`src/rtl/serializer_bank_pkg.sv`:
```
// Shared constants for the HDMI output serializer: TMDS control words,
// default word size and a counter-width helper.
package serializer_bank_pkg;

  // Default bits per TMDS word.
  localparam int DEFAULT_SIZE = 10;

  // TMDS control-period symbols (C1,C0 = 00/01/10/11).
  localparam logic [9:0] TMDS_CTRL_00 = 10'b1101010100;
  localparam logic [9:0] TMDS_CTRL_01 = 10'b0010101011;
  localparam logic [9:0] TMDS_CTRL_10 = 10'b0101010100;
  localparam logic [9:0] TMDS_CTRL_11 = 10'b1010101011;

  // Symbol sent on a lane when the encoder has nothing ready.
  localparam logic [9:0] TMDS_IDLE_WORD = TMDS_CTRL_00;

  // Width of a counter spanning 0..size-1; never narrower than one bit.
  function automatic int cnt_width(input int size);
    return (size > 1) ? $clog2(size) : 1;
  endfunction

endpackage

```
`src/rtl/serializer_lane.sv`:
```
// One lane of the serializer: a SIZE-bit register that loads a word and then
// rotates it so the output bit walks through the word and the word survives
// a full rotation intact.
module serializer_lane
  import serializer_bank_pkg::*;
#(
  parameter int SIZE      = DEFAULT_SIZE,
  parameter bit MSB_FIRST = 1'b0
) (
  input  logic            clk,
  input  logic            rst_n,
  input  logic            clear,
  input  logic            load,
  input  logic            shift,
  input  logic [SIZE-1:0] load_word,
  output logic            out_bit
);

  logic [SIZE-1:0] shift_reg;

  // Load a new word or rotate the current one toward the output end.
  always_ff @(posedge clk or negedge rst_n) begin
    if (!rst_n) begin
      shift_reg <= '0;
    end else if (clear) begin
      shift_reg <= '0;
    end else if (load) begin
      shift_reg <= load_word;
    end else if (shift) begin
      if (MSB_FIRST) begin
        shift_reg <= {shift_reg[SIZE-2:0], shift_reg[SIZE-1]};
      end else begin
        shift_reg <= {shift_reg[0], shift_reg[SIZE-1:1]};
      end
    end
  end

  // The output bit is a register bit, so s_out is glitch-free.
  assign out_bit = MSB_FIRST ? shift_reg[SIZE-1] : shift_reg[0];

endmodule

```
`src/rtl/serializer_bank.sv`:
```
// Multi-lane parallel-to-serial converter. A shared bit counter paces the
// word loads; all lanes load and rotate in lockstep. Missing words are
// replaced by IDLE_WORD and flagged through a sticky underrun bit.
module serializer_bank
  import serializer_bank_pkg::*;
#(
  parameter int              SIZE      = DEFAULT_SIZE,
  parameter int              CHANNELS  = 3,
  parameter bit              MSB_FIRST = 1'b0,
  parameter logic [SIZE-1:0] IDLE_WORD = SIZE'(TMDS_IDLE_WORD)
) (
  input  logic                     clk,
  input  logic                     rst_n,
  input  logic                     clear,
  input  logic                     enable,
  input  logic [CHANNELS*SIZE-1:0] p_data,
  input  logic                     p_valid,
  output logic                     p_ready,
  output logic [CHANNELS-1:0]      s_out,
  output logic                     word_start,
  output logic                     underrun,
  input  logic                     underrun_clr
);

  localparam int            CW       = cnt_width(SIZE);
  localparam logic [CW-1:0] CNT_LAST = CW'(SIZE - 1);

  logic [CW-1:0]            cnt_reg;
  logic                     word_start_reg;
  logic                     underrun_reg;
  logic                     at_last;
  logic                     load;
  logic                     shift;
  logic [CHANNELS*SIZE-1:0] load_bus;

  assign at_last = (cnt_reg == CNT_LAST);

  // A word slot opens once per word period; p_valid never gates readiness.
  assign p_ready = enable & ~clear & at_last;
  assign load    = p_ready;
  assign shift   = enable & ~clear & ~at_last;

  // Underrun substitutes the idle symbol on every lane.
  assign load_bus = p_valid ? p_data : {CHANNELS{IDLE_WORD}};

  // Bit counter: wraps to 0 on the load edge, holds while disabled.
  always_ff @(posedge clk or negedge rst_n) begin
    if (!rst_n) begin
      cnt_reg <= CNT_LAST;
    end else if (clear) begin
      cnt_reg <= CNT_LAST;
    end else if (enable) begin
      cnt_reg <= at_last ? '0 : cnt_reg + CW'(1);
    end
  end

  // word_start marks the first bit: set by a load, dropped on the next enabled edge.
  always_ff @(posedge clk or negedge rst_n) begin
    if (!rst_n) begin
      word_start_reg <= 1'b0;
    end else if (clear) begin
      word_start_reg <= 1'b0;
    end else if (enable) begin
      word_start_reg <= at_last;
    end
  end

  // Sticky underrun: a substitution wins over a same-cycle clear request.
  always_ff @(posedge clk or negedge rst_n) begin
    if (!rst_n) begin
      underrun_reg <= 1'b0;
    end else if (clear) begin
      underrun_reg <= 1'b0;
    end else if (load && !p_valid) begin
      underrun_reg <= 1'b1;
    end else if (underrun_clr) begin
      underrun_reg <= 1'b0;
    end
  end

  assign word_start = word_start_reg;
  assign underrun   = underrun_reg;

  for (genvar gi = 0; gi < CHANNELS; gi++) begin : g_lane
    serializer_lane #(
      .SIZE      (SIZE),
      .MSB_FIRST (MSB_FIRST)
    ) u_lane (
      .clk       (clk),
      .rst_n     (rst_n),
      .clear     (clear),
      .load      (load),
      .shift     (shift),
      .load_word (load_bus[gi*SIZE +: SIZE]),
      .out_bit   (s_out[gi])
    );
  end

endmodule

```
`config.mk`:
```
export PLATFORM = ihp-sg13g2
export DESIGN_NAME = serializer_bank
export DESIGN_NICKNAME = d
export VERILOG_FILES = /design/src/rtl/serializer_bank_pkg.sv /design/src/rtl/serializer_lane.sv /design/src/rtl/serializer_bank.sv
export SDC_FILE = /design/constraint.sdc
export NUM_CORES = 1
export LEC_CHECK = 0
export BUFFER_PORTS_ARGS = -buffer_cell sg13g2_buf_2
export CAP_MARGIN = 10
export CELL_PAD_IN_SITES_DETAIL_PLACEMENT = 1
export CELL_PAD_IN_SITES_GLOBAL_PLACEMENT = 2
export CORE_AREA = 18 18 164 95
export CTS_CLUSTER_DIAMETER = 30
export CTS_CLUSTER_SIZE = 4
export DETAILED_ROUTE_END_ITERATION = 7
export DIE_AREA = 0 0 182 113
export PLACE_DENSITY_LB_ADDON = 0.25
export SYNTH_ARGS = -nofsm -noshare
export SYNTH_HDL_FRONTEND = slang
export SYNTH_HIERARCHICAL = 1
export SYNTH_SLANG_ARGS = --single-unit
```
`constraint.sdc`:
```
create_clock -name clk -period 1.7 [get_ports clk]
set_input_delay 0.425 -clock clk [delete_from_list [all_inputs] [get_ports clk]]
set_output_delay 0.425 -clock clk [all_outputs]
set_load 0.01 [all_outputs]
```
Word-level counts from Yosys, hierarchy flattened
Index checks and enable logic that the tools add are counted.

$add $sub $neg: 1. Eq/ne operators: 1. Muxes and demuxes: 18. Bitwise gates (word level): 5. Reductions and logical operators: 5.

Operators by type and width (count): 10-bit two-way mux (9); 30-bit two-way mux (1); 4-bit two-way mux (3); 3-bit nonzero test (2); 1-bit two-way mux (5); 4-bit by 1-bit adder with 4-bit output (second input constant) (1); 4-bit equality test (second input constant) (1); 1-bit bitwise AND (3); 1-bit inverter (2); 2-bit nonzero test (1); 1-bit logical AND (1); 1-bit logical NOT (1).

Register bits: 36. Bits of input ports: 36. Output and inout port bits: 6. Logic and storage cells: 36.

Longest topological paths before layout
Gate-level depths: netlist of run 1.

Depth in word-level cells: 6. Mapped depth: 7. Depth with buffers taken out: 6.

By module
The synthesis of run 1 kept the hierarchy.

Modules (own cells, without submodules): serializer_lane (instances 3, cells each 54, area an instance 999.7 um^2, sequential area each 489.9 um^2); serializer_bank (instances 1, cells each 64, area an instance 838.3 um^2, sequential area each 293.9 um^2).

Least setup slack after synthesis of run 1
OpenSTA, ideal clock, no wires.

Path kind: input-to-reg. Start: input clear. End: register g_lane[0].u_lane.shift_reg[9]. Setup time: 0.124 ns. Arrival: 1.320 ns. Data required time: 1.576 ns. Slack: 0.257 ns. Cell stages on the path: 6. Path buffers: 1. Cells stage by stage: nand2b_1 nor2_1 buf_16 mux2_1 o21ai_1 nor2_1.

Elaborated cells between the ends (all ways): 7. Classes of those cells: mux (2); bitwise (4); reduce/logical (1).

RTL lines: from (decl) (RTL line serializer_bank.sv:14) `input logic clear,`; 1-bit inverter (RTL line serializer_bank.sv:41) `assign shift = enable & ~clear & ~at_last;`; 1-bit bitwise AND (2 in a row) (RTL line serializer_bank.sv:41); net shift (RTL line serializer_bank.sv:33) `logic shift;`; 3-bit nonzero test (no source line); to (signal assigned) (RTL line serializer_lane.sv:28) `shift_reg <= load_word;`; to (signal assigned) (RTL line serializer_lane.sv:31) `shift_reg <= {shift_reg[SIZE-2:0], shift_reg[SIZE-1]};`; to (signal assigned) (RTL line serializer_lane.sv:33) `shift_reg <= {shift_reg[0], shift_reg[SIZE-1:1]};`; to (decl) (RTL line serializer_lane.sv:19) `logic [SIZE-1:0] shift_reg;`.

The timed path passes the listed nets, and every way through them passes these cells. A chain may end at the register's enable or synchronous reset.

Worst setup path in the final report of run 1
Start: register cnt_reg[0]. End: output p_ready.

Cells in the longest elaborated chain, start to end: 2.

RTL lines: from (decl) (RTL line serializer_bank.sv:28) `logic [CW-1:0] cnt_reg;`; from (signal assigned) (RTL line serializer_bank.sv:53) `cnt_reg <= at_last ? '0 : cnt_reg + CW'(1);`; 4-bit equality test (RTL line serializer_bank.sv:36) `assign at_last = (cnt_reg == CNT_LAST);`; 1-bit bitwise AND (RTL line serializer_bank.sv:39) `assign p_ready = enable & ~clear & at_last;`; to (decl) (RTL line serializer_bank.sv:18) `output logic p_ready,`.

Every way passes these cells.

==> impl_metrics.csv, run 1 <==
group,metric,value,unit
status,run_status,"finished, final reports clean",
yosys,synth_ff_type,"dfrbpq_1",
timing,grt_setup_unrepaired,"no",
layout,fillers,780,
yosys,synth_top_area_share,45.96,%
timing,setup_viol,0,
grt,grt_pass1_wl,12110,µm
timing,timing.fmax,0.7316,GHz
clock_tree,cts.reportedPaths.clkPinSlew,30,ps
floorplanning,die_w,182,µm
yosys,seq_area_frac_synth,45.96,%
yosys,synth_top_cell_by_area,"dfrbpq_1",
min_path,hold_class,"reg2reg",
critical_path,start_kind,"register",
min_path,holdCritStartpoint,"underrun$_DFFE_PN0P_",
placed_design,place_congestion,0.4831,
yosys,syn_avg_cell_area,16.98,µm²
detailed_routing,firstDrtPassIters,4,
clock_tree,cts-buffers-inserted,9,
floorplanning,start_util,34.90,%
clock_tree,ctsResizeCount,0,
critical_path,end_kind,"primary output",
grt,grt_max_degree,9,
timing,clock_skew,1.782,ps
floorplanning,die_y,113,µm
detailed_routing,vias,1693,
critical_path,critPathArrivalTime,940,ps
layout,final_util,40.40,%
run,maxCapViolations,0,
layout,register_area,1764,µm²
clock_tree,cts_setup_buffers,0,
yosys,yosysMostFrequentCell,"nand2b_1",
critical_path,path_cells,"nor4_2 -> nand2b_2 -> inv_1 -> buf_2",
detailed_routing,wl,7532,µm
clock_tree,clkLatencyLatePin,170,ps
critical_path,cpPeakStageDelay,250,ps
clock_tree,clockRootBuffer,"buf_8",
yosys,ys_types,19,
detailed_routing,wire_per_inst,25.36,µm
layout,fin_nets,331,
clock_tree,cts-hold-fix-buffers,0,
clock_tree,cts_buffer_depth,2,
floorplanning,core_area,11000,µm²
layout,multi_input_area,1818,µm²
clock_tree,clkSinkCount,36,
power_and_ir_drop,leakage,406.5,nW
timing,final.period_utilization,80.40,%
clock_tree,cts_tree,"done",
power_and_ir_drop,powerDensity,495.4,nW/µm²
layout,largest_register_ffs,30,
critical_path,cp-startpoint,"cnt_reg[0]$_DFFE_PN1P_",
critical_path,critPathSlowestCell,"nor4_2",
grt,grt_usage,5.381,%
critical_path,worstSetupPathType,"reg2out",
critical_path,reg2reg_from,"cnt_reg[0]$_DFFE_PN1P_",
critical_path,cp_max_fo,5,
detailed_routing,drc_errors,0,
detailed_routing,drt-vias-per-instance,5.700,
yosys,yosys_warnings,6,
power_and_ir_drop,peakVddDrop,2.905,mV
layout,syn_to_final_growth,15.74,%
placed_design,io_buffers,41,
yosys,syn_area,3837,µm²
floorplanning,rows,20,
timing,fin_setup_tns,0,ps
timing,tightest_slew,235.3,ps
timing,relSlewSlack,90.61,%
grt,grt_overflow_total,0,
floorplanning,n_tap_cell,0,
critical_path,required,1270,ps
clock_tree,htree_levels,3,
yosys,ys_top_cells_by_area,"dfrbpq_1, mux2_1, nand2b_1, o21ai_1, nor2_1",
grt,antenna_found_initial,0,
yosys,syn-num-nets,262,
yosys,ys_ff_latch,36,
placed_design,dpl.hpwl,5748,µm
detailed_routing,first_iter_violations,66,
layout,layout-drive-gt1-share,19.53,%
layout,diodes,0,
timing,drv_fanout,0,
timing,drv_slew,0,
yosys,netlist_instances,226,
floorplanning,io_pins,42,
yosys,yosys-top-cells-count,"nand2b_1, dfrbpq_1, nor2_1, o21ai_1, mux2_1",
detailed_routing,detail-route-antenna-nets,0,
timing,post-route-min-period,1367,ps
floorplanning,die-area,20570,µm²
timing,timing_hold_violations_final,0,
grt,grt_pass1_vias,1930,
## metrics by stage
step                      std cells  setup WS [ps]  hold WS (ps)  total power [mW]  instance area [µm²]
after floorplan                 226          256.5         286.2             1.491                 3837
after global placement          284          202.4         317.6             1.566                 4208
after detailed placement        284          175.3         298.2             1.570                 4208
after CTS                       297          323.0         306.7             2.218                 4442
after global routing            297          214.3         350.5             2.295                 4442
final                           297          333.2         303.6             2.201                 4442
## report_power, final
part	internal [mW]	switching, mW
logic	0.158	0.131
clock network	0.395	0.246
registers	1.24	0.0282
total	1.80	0.405
## worst paths after layout
kind | endpoint | slack [ps] | depth (start not counted)
setup / recovery | p_ready | 330 | 4
hold / removal | underrun$_DFFE_PN0P_ | 300 | 2
setup reg to reg | g_lane[2].u_lane/shift_reg[6]$_DFFE_PN0P_ | 370 | 8
hold reg to reg | underrun$_DFFE_PN0P_ | 300 | 2
max in group asynchronous | cnt_reg[3]$_DFFE_PN1P_ | 890 | 2
min in group asynchronous | word_start$_DFFE_PN0P_ | 500 | 1
## cell type report
cell class	count	share of cell area, %
inverter	2	0.2451
timing repair buffer	73	13.85
clock inverter	4	0.4902
clock buffer	9	4.779
sequential	36	39.71
multi-input combinational	173	40.93
## worst max-delay path, delay by kind of cell, from the launching register on
family | cells | cell delay, ps
buffers and inverters | 2 | 200
DFF | 1 | 210
and+or+nand+nor | 2 | 360
## routing by layer
layer / vias up / wire (µm) / GRT usage (%)
Metal3: 7 / 3924 / 9.776
Metal4: 0 / 36 / 0
Metal2: 773 / 3571 / 12.03
Metal5: - / 0 / 0
Metal1: 913 / - / -
## layout by cell type, fill, tap and decap left out, drive strengths merged
master,instances
and2,15
nand2,1
dfrbpq,36
o21ai,33
a221oi,1
inv,6
xor2,1
buf,82
or2,1
a21oi,1
nor2,33
mux2,30
nor4,2
nand3b,2
nand2b,53
## logic make-up (layout without fill, tap and decap cells)
logic type	count (synthesis)	count (layout)	share of synthesized area (%)
AOI/OAI and AO/OA	35	35	8.416
xor gates and xnor gates	1	1	0.3783
DFF	36	36	45.96
muxes	30	30	14.18
buffers and inverters	17	88	6.667
and+or+nand+nor	107	107	24.40
Note: power is estimated with default switching activity, not from simulation.
==> run 2, diff against run 1 <==
--- a/config.mk
+++ b/config.mk
@@ -5,15 +5,16 @@
 export SDC_FILE = /design/constraint.sdc
 export NUM_CORES = 1
 export LEC_CHECK = 0
+export ABC_AREA = 1
 export BUFFER_PORTS_ARGS = -buffer_cell sg13g2_buf_2
 export CAP_MARGIN = 10
 export CELL_PAD_IN_SITES_DETAIL_PLACEMENT = 1
 export CELL_PAD_IN_SITES_GLOBAL_PLACEMENT = 2
-export CORE_AREA = 18 18 164 95
+export CORE_AREA = 18 18 181 103
 export CTS_CLUSTER_DIAMETER = 30
 export CTS_CLUSTER_SIZE = 4
 export DETAILED_ROUTE_END_ITERATION = 7
-export DIE_AREA = 0 0 182 113
+export DIE_AREA = 0 0 199 121
 export PLACE_DENSITY_LB_ADDON = 0.25
 export SYNTH_ARGS = -nofsm -noshare
 export SYNTH_HDL_FRONTEND = slang
==> constraint.sdc (replaced) <==
create_clock -name clk -period 1.1 [get_ports clk]
set_input_delay 0.275 -clock clk [delete_from_list [all_inputs] [get_ports clk]]
set_output_delay 0.275 -clock clk [all_outputs]
set_load 0.01 [all_outputs]
==> run 2 against run 1 <==
Effect of this change:
- the run now ends with negative setup slack unresolved
- count of clock-buffer cells in the layout is 3 higher
- utilization is 0.24 points higher
- final area is 24% higher
- synthesized cell count is 41% higher
- non-clock buffer count is 34 higher
- area after synthesis is 1.7% higher
- largest cell class unchanged
==> impl_metrics.csv, run 2 <==
group,metric,value,unit
yosys,syn-num-nets,354,
timing,drv_fanout,0,
detailed_routing,firstDrtPassIters,4,
critical_path,end_kind,"primary output",
timing,setup_viol,31,
grt,grt_overflow_total,0,
layout,largest_register_ffs,30,
clock_tree,htree_levels,3,
power_and_ir_drop,leakage,496.3,nW
floorplanning,rows,22,
floorplanning,die-area,24080,µm²
grt,grt_usage,5.497,%
critical_path,required,820,ps
layout,design_area,5499,µm²
yosys,ys_types,20,
timing,drv_slew,0,
placed_design,dpl-instance-area,4745,µm²
yosys,ys_ff_latch,36,
grt,grt_pass1_wl,14840,µm
yosys,syn_avg_cell_area,12.27,µm²
placed_design,dpl.hpwl,6803,µm
layout,finalNonFillerCells,432,
clock_tree,clkLatencyLatePin,180,ps
clock_tree,cts_buffer_depth,2,
floorplanning,die_w,199,µm
clock_tree,cts_tree,"done",
clock_tree,cts-hold-fix-buffers,0,
yosys,yosys_warnings,6,
yosys,yosysMostFrequentCell,"nand2_1",
yosys,synth_top_area_share,45.21,%
detailed_routing,vias,2109,
floorplanning,start_util,28.83,%
floorplanning,io_pins,42,
layout,register_area,1767,µm²
layout,final_cell_mix,"nand2_1, nand2_2, buf_2",
critical_path,worstSetupPathType,"reg2out",
detailed_routing,drt-vias-per-instance,4.882,
floorplanning,die_y,121,µm
yosys,yosys-top-cells-count,"nand2_1, dfrbpq_1, inv_1",
yosys,synth_ff_type,"dfrbpq_1",
detailed_routing,detail-route-antenna-nets,0,
critical_path,cp_max_fo,3,
critical_path,start_kind,"register",
grt,antenna_found_initial,0,
detailed_routing,wl_metal4,10,µm
layout,diodes,0,
timing,setup_ws,-58.66,ps
placed_design,place_congestion,0.4751,
detailed_routing,wl_metal3,4241,µm
detailed_routing,first_iter_violations,45,
timing,grt_setup_unrepaired,"yes",
layout,layout-drive-gt1-share,36.34,%
floorplanning,core_area,13530,µm²
clock_tree,cts-buffers-inserted,9,
timing,final.period_utilization,105.3,%
yosys,netlist_instances,318,
timing,clock_skew,3.829,ps
timing,timing_hold_violations_final,0,
timing,timing.fmax,0.8631,GHz
status,run_status,"finished with violations",
timing,tightest_slew,276.0,ps
yosys,synth_top_cell_by_area,"dfrbpq_1",
run,maxCapViolations,0,
timing,relSlewSlack,88.99,%
grt,grt_max_degree,9,
timing,post-route-min-period,1159,ps
clock_tree,cts.reportedPaths.clkPinSlew,30,ps
clock_tree,clkSinkCount,36,
placed_design,dp_cells,401,
min_path,hold_class,"reg2reg",
placed_design,io_buffers,41,
layout,fillers,1015,
status,violations,"negative setup slack",
detailed_routing,wl_metal2,4930,µm
detailed_routing,drc_errors,0,
yosys,syn_area,3901,µm²
detailed_routing,wl,9182,µm
yosys,seq_area_frac_synth,45.21,%
layout,syn_to_final_growth,40.98,%
grt,grt_pass1_vias,2434,
timing,hold-worst-slack,285.2,ps
detailed_routing,highest_layer,"Metal4",
power_and_ir_drop,peakVddDrop,15.59,mV
layout,multi_input_area,2126,µm²
floorplanning,n_tap_cell,0,
detailed_routing,wire_per_inst,21.25,µm
clock_tree,clockRootBuffer,"buf_8",
layout,fin_nets,463,
layout,final_common_cell,"nand2_1",
yosys,ys_top_cells_by_area,"dfrbpq_1, nand2_1, nand2b_1, inv_1, buf_2",
critical_path,critPathArrivalTime,880,ps
power_and_ir_drop,powerDensity,728.5,nW/µm²
## run 2: logic make-up after synthesis
kind of cell	count (synthesis)	synth area share (%)
buf+inv	36	5.907
flops	36	45.21
simple gates	239	46.70
xor+xnor	1	0.3721
compound gates	6	1.814
## run 2: metal layers
layer / track usage (%) / vias to the layer above
Metal2: 12.67 / 907
Metal1: - / 1200
Metal4: 0 / 0
Metal5: 0 / -
Metal3: 9.670 / 2
## run 2: path summary, 6_finish.rpt
kind / from / to / slack, ps / depth (start not counted)
max in group asynchronous: rst_n / g_lane[2].u_lane/shift_reg[0]$_DFFE_PN0P_ / 450 / 2
min in group asynchronous: rst_n / g_lane[1].u_lane/shift_reg[8]$_DFFE_PN0P_ / 360 / 1
max: cnt_reg[1]$_DFFE_PN0P_ / p_ready / -60 / 5
max reg2reg: cnt_reg[1]$_DFFE_PN0P_ / g_lane[0].u_lane/shift_reg[6]$_DFFE_PN0P_ / -50 / 10
min reg2reg: g_lane[2].u_lane/shift_reg[1]$_DFFE_PN0P_ / g_lane[2].u_lane/shift_reg[1]$_DFFE_PN0P_ / 290 / 2
min: g_lane[2].u_lane/shift_reg[1]$_DFFE_PN0P_ / g_lane[2].u_lane/shift_reg[1]$_DFFE_PN0P_ / 290 / 2
## run 2: power by group
part | switching (mW) | internal (mW) | total [mW]
clock network | 0.391 | 0.641 | 1.03
logic | 0.521 | 0.504 | 1.03
registers | 0.0346 | 1.91 | 1.95
## run 2: metrics by stage
stage	TNS [ps]	setup slack [ps]	util (%)	total power, mW
2_1_floorplan	-1051	-43.43	-	2.343
3_3_place_gp	-1490	-68.27	35.06	2.721
3_5_place_dp	-2742	-116.0	35.06	2.729
4_1_cts	-798.4	-45.38	39.10	3.936
5_1_grt	-3602	-131.9	40.64	4.210
6_report	-1093	-58.66	40.64	4.006
## run 2: area by class of cell
type	count	share of cell area, %
clock buffers	12	4.256
clock inverters	4	0.3959
inverters	27	3.464
multi-input cells	246	38.67
flip-flops and latches	36	32.13
repair buffers	107	21.08
## run 2: timing repair
action,CTS,global route
setup buffers,15,6
setup endpoints to repair,31,32
resized for setup,43,41
pin swaps,14,17
## run 2: worst max-delay path: stages (launching register included)
cell,delay [ps]
dfrbpq_2,180
nor2_2,70
nand3_1,150
nor2_2,130
buf_2,110
buf_8,70
==> run 3, diff against run 2 <==
--- a/config.mk
+++ b/config.mk
@@ -15,6 +15,7 @@
 export CTS_CLUSTER_SIZE = 4
 export DETAILED_ROUTE_END_ITERATION = 7
 export DIE_AREA = 0 0 199 121
+export GPL_TIMING_DRIVEN = 0
 export PLACE_DENSITY_LB_ADDON = 0.25
 export SYNTH_ARGS = -nofsm -noshare
 export SYNTH_HDL_FRONTEND = slang
==> run 3 against run 2 <==
Effect of this change:
- the flow still finishes with violations (negative setup slack)
- combinational power barely moved
- maximum frequency down 0.24%
- sequential share of layout area fell by 0.14 points
- critical path type is now reg2reg
- count of clock-buffer cells in the layout stayed put
- clock skew decreased by 0.61 ps
- routed wire length is 6.7% higher
- flip-flop and latch count did not move
- total power increased by 0.34%
- highest routed layer unchanged
- critical path depth is 6 higher
- non-clock buffer count is 16 lower
==> impl_metrics.csv, run 3 (synthesis gave the netlist of run 2 again) <==
group,metric,value,unit
status,run_status,"finished with violations",
status,violations,"negative setup slack",
detailed_routing,vias,2114,
timing,post-route-min-period,1161,ps
placed_design,dpl.hpwl,7261,µm
timing,tightest_slew,258.9,ps
critical_path,r2r-end,"g_lane[2].u_lane/shift_reg[4]$_DFFE_PN0P_",
clock_tree,cts-hold-fix-buffers,0,
placed_design,io_buffers,41,
critical_path,cp_max_fo,8,
critical_path,required,1160,ps
grt,grt_max_degree,9,
critical_path,start_kind,"register",
clock_tree,clockRootBuffer,"buf_8",
clock_tree,cts_tree,"done",
timing,drv_fanout,0,
critical_path,worstSetupPathType,"reg2reg",
grt,grt_pass1_wl,14930,µm
detailed_routing,drc_errors,0,
critical_path,path_cells,"nor2_2 -> nand3_1 -> nor2_2 -> buf_8 -> inv_4 -> buf_8 -> buf_16 -> nand2_1 -> nand2_1 -> nand2_2 -> nand2_2",
floorplanning,start_util,28.83,%
timing,drv_slew,0,
critical_path,rrSetupSlack,-60,ps
grt,grt_overflow_total,0,
grt,antenna_found_initial,0,
timing,grt_setup_unrepaired,"yes",
timing,timing_hold_violations_final,0,
timing,final.period_utilization,105.6,%
detailed_routing,firstDrtPassIters,4,
power_and_ir_drop,leakage,498.7,nW
detailed_routing,wl_metal2,5157,µm
grt,grt_usage,5.601,%
layout,design_area,5528,µm²
layout,final_common_cell,"nand2_1",
min_path,hold_class,"in2reg",
floorplanning,io_pins,42,
timing,setup_ws,-61.43,ps
run,maxCapViolations,0,
layout,final_cell_mix,"nand2_1, nand2_2, buf_2",
timing,relSlewSlack,89.67,%
clock_tree,cts-buffers-inserted,9,
detailed_routing,first_iter_violations,92,
clock_tree,clkSinkCount,36,
placed_design,place_ws,-709.8,ps
critical_path,end_kind,"register",
critical_path,cpPeakStageDelay,190,ps
placed_design,dpl-instance-area,4471,µm²
detailed_routing,drt-vias-per-instance,5.082,
floorplanning,n_tap_cell,0,
power_and_ir_drop,powerDensity,727.1,nW/µm²
layout,fin_nets,447,
power_and_ir_drop,total_power,4.020,mW
timing,timing.fmax,0.8610,GHz
floorplanning,rows,22,
power_and_ir_drop,peakVddDrop,14.84,mV
layout,final_util,40.86,%
min_path,holdCritStartpoint,"clear",
detailed_routing,detail-route-antenna-nets,0,
min_path,min_to,"cnt_reg[2]$_DFFE_PN0P_",
layout,multi_input_area,2177,µm²
layout,layout-drive-gt1-share,41.83,%
floorplanning,die_y,121,µm
clock_tree,cts.reportedPaths.clkPinSlew,30,ps
clock_tree,htree_levels,3,
detailed_routing,wl_metal4,84,µm
layout,diodes,0,
critical_path,reg2reg_from,"cnt_reg[0]$_DFFE_PN1P_",
critical_path,r2r_cells,11,
layout,register_area,1769,µm²
detailed_routing,wire_per_inst,23.56,µm
timing,clock_skew,3.216,ps
timing,setup_viol,30,
clock_tree,clkLatencyLatePin,170,ps
detailed_routing,highest_layer,"Metal4",
floorplanning,die_w,199,µm
grt,grt_pass1_vias,2351,
critical_path,critPathArrivalTime,1220,ps
detailed_routing,wl,9799,µm
detailed_routing,wl_metal3,4558,µm
timing,fin_setup_tns,-1067,ps
floorplanning,core_area,13530,µm²
clock_tree,cts_buffer_depth,2,
floorplanning,die-area,24080,µm²
placed_design,place_congestion,0.4827,
min_path,whs_path_depth,2,
layout,fillers,999,
critical_path,critPathSlowestCell,"dfrbpq_2",
layout,largest_register_ffs,30,
layout,syn_to_final_growth,41.72,%
run 3: worst max-delay path by stage:
stage | start | end | slack [ps] | cells after the start
after floorplan | cnt_reg[0]$_DFFE_PN1P_ | g_lane[0].u_lane/shift_reg[7]$_DFFE_PN0P_ | -40 | 8
after CTS | cnt_reg[1]$_DFFE_PN0P_ | g_lane[2].u_lane/shift_reg[5]$_DFFE_PN0P_ | -60 | 8
after global placement | clear | g_lane[1].u_lane/shift_reg[1]$_DFFE_PN0P_ | -350 | 8
final | cnt_reg[0]$_DFFE_PN1P_ | g_lane[2].u_lane/shift_reg[4]$_DFFE_PN0P_ | -60 | 11
after global routing | cnt_reg[0]$_DFFE_PN1P_ | g_lane[2].u_lane/shift_reg[3]$_DFFE_PN0P_ | -160 | 8
after detailed placement | clear | g_lane[1].u_lane/shift_reg[4]$_DFFE_PN0P_ | -710 | 12
run 3: cell type report:
| type | count | share of cell area, % |
|---|---|---|
| Clock buffer | 12 | 4.234 |
| Buffer | 9 | 2.691 |
| Inverter | 27 | 3.249 |
| Timing Repair Buffer | 82 | 18.05 |
| Multi-Input combinational cell | 246 | 39.38 |
| Clock inverter | 4 | 0.3938 |
| Sequential cell | 36 | 32.00 |
run 3: power by group:
group	internal (mW)	switching, mW	total (mW)
clock network	0.642	0.393	1.04
logic	0.510	0.519	1.03
registers	1.91	0.0411	1.95
run 3: timing repair:
item	in CTS	in global routing
setup buffers	14	5
resized for setup	75	63
endpoints found under the setup margin	32	31
pin swaps	23	17
run 3: per-layer routing:
metal   global-route usage (%)  vias up
Metal1                       -     1181
Metal2                   13.02      925
Metal5                       0        -
Metal3                   9.771        8
Metal4                       0        0
run 3: worst max-delay path, delay by kind of cell, from the launching register on:
kind	cells	cell delay, ps
flops	1	190
simple gates	7	530
buf+inv	4	320
run 3: per-stage QoR:
step,hold WS (ps),instances
CTS,240.9,411
global placement,282.4,359
finish,262.6,416
detailed placement,282.8,381
global route,252.9,416
floorplan,271.0,318
